<file path="src/rtl/window_writer.sv">
// window_writer: applies the symmetric sine window to one IMDCT frame and streams it
// into the 4-slot window/overlap memory, gated by slot credits from the overlap stage.
module window_writer (
  input  logic        clk,
  input  logic        rst,
  input  logic [15:0] sampleIn,
  input  logic        sampleValid,
  output logic        sampleReady,
  output logic [8:0]  coefAddress,
  input  logic [15:0] coefData,
  output logic [11:0] memAddress,
  output logic [15:0] memData,
  output logic        memWrite,
  input  logic        frameRelease,
  output logic        frameDone,
  output logic [1:0]  slotIndex,
  output logic        creditError
);
  typedef enum logic [1:0] {IDLE, RUN, FLUSH} state_t;
  state_t state, state_nx;
  logic [9:0] word_idx, s1_word;
  logic [15:0] s1_sample, win;
  logic [1:0] s1_slot, free_slots, free_nx;
  logic s1_valid, flush_cnt, accept, err_nx;
  logic signed [32:0] prod;
  assign accept = (state == RUN) && sampleValid;
  assign sampleReady = state == RUN;
  // coefficient is unsigned Q0.16, so widen it with a zero sign bit before the signed multiply
  assign prod = $signed(s1_sample) * $signed({1'b0, coefData});
  assign win = 16'((prod + 33'sd32768) >>> 16);
  always_comb begin
    state_nx = (state == IDLE) ? ((free_slots != 2'd0) ? RUN : IDLE) :
               (state == RUN) ? ((accept && word_idx == 10'd1023) ? FLUSH : RUN) :
               (flush_cnt ? IDLE : FLUSH);
    free_nx = (frameRelease && !frameDone) ? ((free_slots == 2'd3) ? free_slots : free_slots + 2'd1) :
              (frameDone && !frameRelease) ? free_slots - 2'd1 : free_slots;
    err_nx = creditError | (frameRelease && !frameDone && free_slots == 2'd3);
  end
  always_ff @(posedge clk or negedge rst) begin
    if (!rst) begin
      state <= IDLE;
      flush_cnt <= 1'b0;
      word_idx <= '0;
      slotIndex <= '0;
      free_slots <= 2'd3;
      creditError <= 1'b0;
      s1_sample <= '0;
      s1_word <= '0;
      s1_slot <= '0;
      s1_valid <= 1'b0;
      coefAddress <= '0;
      memData <= '0;
      memAddress <= '0;
      memWrite <= 1'b0;
      frameDone <= 1'b0;
    end else begin
      state <= state_nx;
      flush_cnt <= (state == FLUSH) && !flush_cnt;
      free_slots <= free_nx;
      creditError <= err_nx;
      s1_valid <= accept;
      if (accept) begin
        word_idx <= word_idx + 10'd1;
        s1_sample <= sampleIn;
        s1_word <= word_idx;
        s1_slot <= slotIndex;
        coefAddress <= word_idx[9] ? ~word_idx[8:0] : word_idx[8:0];
      end
      memWrite <= s1_valid;
      frameDone <= s1_valid && s1_word == 10'd1023;
      if (s1_valid) begin
        memData <= win;
        memAddress <= {s1_slot, s1_word};
      end
      if (frameDone) slotIndex <= slotIndex + 2'd1;
    end
  end
endmodule

</file>
<file path="config.mk">
export PLATFORM = ihp-sg13g2
export DESIGN_NAME = window_writer
export DESIGN_NICKNAME = d
export VERILOG_FILES = /design/src/rtl/window_writer.sv
export SDC_FILE = /design/constraint.sdc
export NUM_CORES = 1
export LEC_CHECK = 0
export BUFFER_PORTS_ARGS = -buffer_cell sg13g2_buf_4
export CAP_MARGIN = 0
export CORE_MARGIN = 25
export CORE_UTILIZATION = 43
export CTS_BUF_LIST = sg13g2_buf_8
export DETAILED_ROUTE_END_ITERATION = 8
export PLACE_DENSITY = 0.65
export SLEW_MARGIN = 30
export SYNTH_ARGS = -nofsm -noshare
export SYNTH_HDL_FRONTEND = slang
export SYNTH_SLANG_ARGS = --single-unit
</file>
<file path="constraint.sdc">
create_clock -name clk -period 5.4 [get_ports clk]
set_input_delay 1.62 -clock clk [delete_from_list [all_inputs] [get_ports clk]]
set_output_delay 1.62 -clock clk [all_outputs]
set_load 0.03 [all_outputs]
</file>
; ---- Word-level counts from Yosys, hierarchy flattened
; Index checks and enable logic that the tools add are counted.
[op_classes]
mul = 1
n_reduce_logical = 14
add_sub_neg = 5
n_bitwise = 2
eq_ne = 6
n_mux = 9
[ops]
columns = operator, count
row1 = $add A32 B17 Y32 const B, 1
row2 = $mul A16 B17 Y32, 1
row3 = $eq A10 B10 Y1 const B, 2
row4 = $mux W2, 7
row5 = $add A10 B1 Y10 const B, 1
row6 = $mux W9, 1
row7 = $not A9 Y9, 1
row8 = $logic_and A1 B1 Y1, 7
row9 = $add A2 B1 Y2 const B, 2
row10 = $eq A2 B2 Y1 const B, 2
row11 = $reduce_bool A2 Y1, 2
row12 = $logic_not A1 Y1, 3
row13 = $eq A2 B1 Y1 const B, 1
row14 = $logic_not A2 Y1, 1
row15 = $ne A2 B2 Y1 const B, 1
row16 = $reduce_and A2 Y1, 1
row17 = $sub A2 B1 Y2 const B, 1
row18 = $mux W1, 1
row19 = $or A1 B1 Y1, 1
[totals]
input_bits = 36
elab_cells = 52
output_inout_bits = 43
register_bits = 86

; ---- Depth between registers and ports, before layout
[logic_depth]
word_depth = 6
ltp_mapped = 33
depth_no_buf = 24

; ---- Worst setup path after synthesis
; No wires, ideal clock.
[synth_path]
path_type = in2reg
from = input port coefData[10]
to = register memData[13]
cell_stages = 31
arrival_ns = 5.042
path_slack_ns = 0.240
n_path_buf = 7
setup_time_ns = 0.118
path_cell_list = buf_2 > nand2_1 > xor2_1 > xnor2_1 > buf_1 > or2_1 > buf_1 > and4_1 > buf_1 > or3_1 > a22oi_1 > buf_1 > nor4_1 > mux2_1 > or4_1 > xnor2_1 > a221oi_1 > nor4_1 > a22oi_1 > buf_4 > a221oi_1 > nor3_2 > buf_8 > o21ai_1 > o21ai_1 > a21o_2 > a21oi_2 > o21ai_1 > o21ai_1 > xnor2_1 > mux2_1
[synth_via]
elab_chain_cells = 2
[synth_rtl]
columns = item, line
row1 = from (decl), 10  ; input logic [15:0] coefData,
row2 = $mul A16 B17 Y32, 29  ; assign prod = $signed(s1_sample) * $signed({1'b0, coefData});
row3 = $add A32 B17 Y32, 30  ; assign win = 16'((prod + 33'sd32768) >>> 16);
row4 = to (signal assigned), 72  ; memData <= win;
row5 = to (decl), 12  ; output logic [15:0] memData,
; No other way between the ends.
; A chain may end at the register's enable or synchronous reset.

; ---- Final worst setup path
[layout_path]
from = input port coefData[2]
to = register memData[13]
; Same word-level chain as after synthesis.

==> impl_metrics.yaml <==
floorplanning:
  fp-row-count: 66
  die_height_um: 304
  die_x_um: 304
  start_util: 0.438
  io_pins: 79
  fp.dieArea_mm2: 0.0922
  core_mm2: 0.0631
  taps: 0
placement:
  io_buffers: 78
  gp_congestion: 0.491
  hpwlAfterDp_um: 51600
  dp_cells: 2664
setup_path:
  critPathTopFamily: "XOR/XNOR gates"
  cp_max_fo: 7
  slowest_delay_ns: 0.20
  worstPathRequired_ns: 5.51
  crit_type: "input pin to register"
  crit_buf_inv: 8
  start_kind: "input pin"
  endpoint_kind: "register"
  arrival_ns: 5.36
  cp_slowest_cell: "and4_1"
logic_synthesis:
  syn_area_mm2: 0.0276
  synth_ff_type: "dfrbpq_1"
  synth-seq-area-share: 0.152
  ys_ff_latch: 86
  yosys_warnings: 1
  syn_nets: 2395
  synthCells: 2359
  syn_avg_cell_area_um2: 11.7
  synth.distinct_cells: 37
global_routing:
  track_usage: 0.0849
  grt_max_degree: 17
  antenna_found_initial: 0
  grt_pass1_vias: 15593
  grt_pass1_wl_um: 97400
  overflow: 0
route:
  drt_wl_total_um: 63400
  num_vias: 16857
  drt-metal2-wl_um: 32700
  wl_per_cell_um: 22.7
  wl_metal4_um: 3260
  drtAntennaViolNets: 0
  avgViaCountPerCell: 6.03
  drt-initial-drc-count: 1056
  wl_metal3_um: 27500
  drc: 0
  first_pass_iters: 5
finish:
  nFillCells: 3858
  drive_gt1_frac: 0.0833
  final_net_count: 2824
  final_cells: 2796
  diodes: 0
  syn2layout_area_growth_pct: 14.9
power:
  vdd.ir_drop.worst_mv: 43.2
  finalPower_mw: 8.63
  powerDensity_mw_per_mm2: 272
  p_leak_nw: 2120
run_status:
  outcome: "complete, but fails checks"
  violations: "max-fanout violations"
timing:
  tns_ns: 0
  drv_fanout: 1
  slew_violations: 0
  finalCritPeriodShare: 0.971
  setup_viol: 0
  slew_headroom: 0.860
  skew_ns: 0.0161
  hold_viol_final: 0
  worstMarginPinSlew_ns: 0.350
  fin_crit_ns: 5.24
  fmax_mhz: 191
clock_tree:
  cts.path.max_buffers: 2
  clock-root-buffer: "buf_8"
  clock-sinks: 86
  clkTransAtPathRegs_ns: 0.05
  htreeDepth: 4
  clock_latency_ns: 0.24
  cts_tree: "done"
  numCtsBuffers: 17
worst_hold_path:
  worst_hold_path_type: "register to register"
run:
  maxCapViolations: 0
-- what timing repair did --
item	in CTS	in global routing
setup buffers	3	107
endpoints found under the setup margin	4	9
gates resized for setup	1	82
hold buffers	0	0
pin swaps	3	161
-- area by class of cell --
class	instances	area [µm²]	area share
flip-flops and latches	86	4210	0.133
repair buffers	642	5740	0.181
clock buffers	17	401	0.0126
clock inverters	10	54.4	0.00171
multi-input cells	1976	21000	0.661
inverters	65	356	0.0112
-- logic make-up (layout without fill, tap and decap cells) --
kind of cell,count (synthesis),in the layout,synth area share
compound gates,494,494,0.179
xor+xnor,456,456,0.239
buf+inv,297,734,0.0957
flops,86,86,0.152
mux,60,60,0.0394
simple gates,966,966,0.294
-- Yosys cell counts (12+ instances only) --
library cell | instances | area [µm²]
nand2_1 | 389 | 2820
xnor2_1 | 344 | 4990
o21ai_1 | 223 | 2020
buf_1 | 151 | 1100
nor2_1 | 138 | 1000
a21oi_1 | 125 | 1130
xor2_1 | 112 | 1630
dfrbpq_1 | 86 | 4210
and2_1 | 83 | 753
nand2b_1 | 69 | 626
or2_1 | 67 | 608
a22oi_1 | 66 | 716
inv_1 | 65 | 354
mux2_1 | 60 | 1090
nand4_1 | 54 | 588
a21o_1 | 53 | 673
nand3_1 | 46 | 417
buf_2 | 40 | 363
nor2b_1 | 28 | 254
nor3_1 | 25 | 227
a221oi_1 | 24 | 348
buf_4 | 22 | 319
buf_8 | 16 | 377
nand3b_1 | 12 | 152
nor4_1 | 12 | 131
-- layout by cell type, fill, tap and decap left out, types with 2 or more instances in the layout --
| cell | Yosys | final |
|---|---|---|
| nand2_1 | 389 | 373 |
| a22oi_1 | 66 | 66 |
| o21ai_1 | 223 | 223 |
| buf_1 | 151 | 483 |
| nand3_1 | 46 | 46 |
| or2_1 | 67 | 67 |
| nor3_1 | 25 | 24 |
| nand2b_1 | 69 | 68 |
| buf_16 | 3 | 4 |
| nor2b_1 | 28 | 28 |
| nand3b_1 | 12 | 12 |
| nor3_2 | 1 | 2 |
| inv_1 | 65 | 74 |
| mux2_2 | 0 | 2 |
| nor2_2 | 2 | 6 |
| mux2_1 | 60 | 58 |
| nor4_1 | 12 | 7 |
| buf_4 | 22 | 77 |
| or4_1 | 5 | 5 |
| a21o_1 | 53 | 52 |
| nand2_2 | 7 | 23 |
| a21oi_1 | 125 | 115 |
| or3_1 | 9 | 9 |
| nor4_2 | 0 | 5 |
| nor2_1 | 138 | 134 |
| buf_2 | 40 | 62 |
| dfrbpq_1 | 86 | 86 |
| and3_2 | 1 | 2 |
| and4_1 | 9 | 9 |
| xnor2_1 | 344 | 344 |
| nand4_1 | 54 | 54 |
| and3_1 | 8 | 7 |
| and2_1 | 83 | 83 |
| a21o_2 | 1 | 2 |
| xor2_1 | 112 | 112 |
| buf_8 | 16 | 33 |
| a221oi_1 | 24 | 24 |
| a21oi_2 | 2 | 12 |
-- power breakdown --
| part | total (mW) | switching, mW | internal, mW |
|---|---|---|---|
| registers | 1.22 | 0.0871 | 1.13 |
| clock network | 0.436 | 0.199 | 0.235 |
| logic | 6.98 | 3.82 | 3.15 |
| total | 8.63 | 4.11 | 4.52 |
-- metrics by stage --
stage               area [µm²]  hold WS, ns   util  setup slack (ns)
floorplan                27600        0.191      -             0.240
global placement         30100        0.256  0.476            -0.266
detailed placement       30100        0.260  0.476            -0.323
CTS                      30600        0.261  0.484           0.00266
global route             31800        0.269  0.503           -0.0810
finish                   31800        0.254  0.503             0.157
-- final timing paths --
| path | end | slack (ns) | cells after the start | startpoint |
|---|---|---|---|---|
| worst max-delay path | memData[13]$_DFFE_PN0P_ | 0.16 | 32 | coefData[2] |
| worst min-delay path | flush_cnt$_DFF_PN0_ | 0.25 | 1 | state[0]$_DFF_PN0_ |
| worst max register to register | memData[13]$_DFFE_PN0P_ | 0.83 | 28 | s1_sample[4]$_DFFE_PN0P_ |
| worst min register to register | flush_cnt$_DFF_PN0_ | 0.25 | 1 | state[0]$_DFF_PN0_ |
| max in group asynchronous | s1_sample[9]$_DFFE_PN0P_ | 2.77 | 5 | rst |
| min in group asynchronous | coefAddress[3]$_DFFE_PN0P_ | 1.58 | 1 | rst |
-- state kept, by name, indices dropped and copies added (netlist names) --
signal / count
s1_word: 10
s1_valid: 1
free_slots: 2
s1_sample: 16
flush_cnt: 1
memAddress: 12
coefAddress: 9
memWrite: 1
frameDone: 1
creditError: 1
word_idx: 10
memData: 16
s1_slot: 2
slotIndex: 2
state: 2
-- metal layers --
metal | up-vias | GRT usage | share of wire
Metal5 | - | 0 | 0.000016
Metal4 | 2 | 0.000549 | 0.051
Metal3 | 563 | 0.136 | 0.43
Metal2 | 7582 | 0.210 | 0.52
Metal1 | 8710 | - | -
Power figures use the tool's default switching activity.
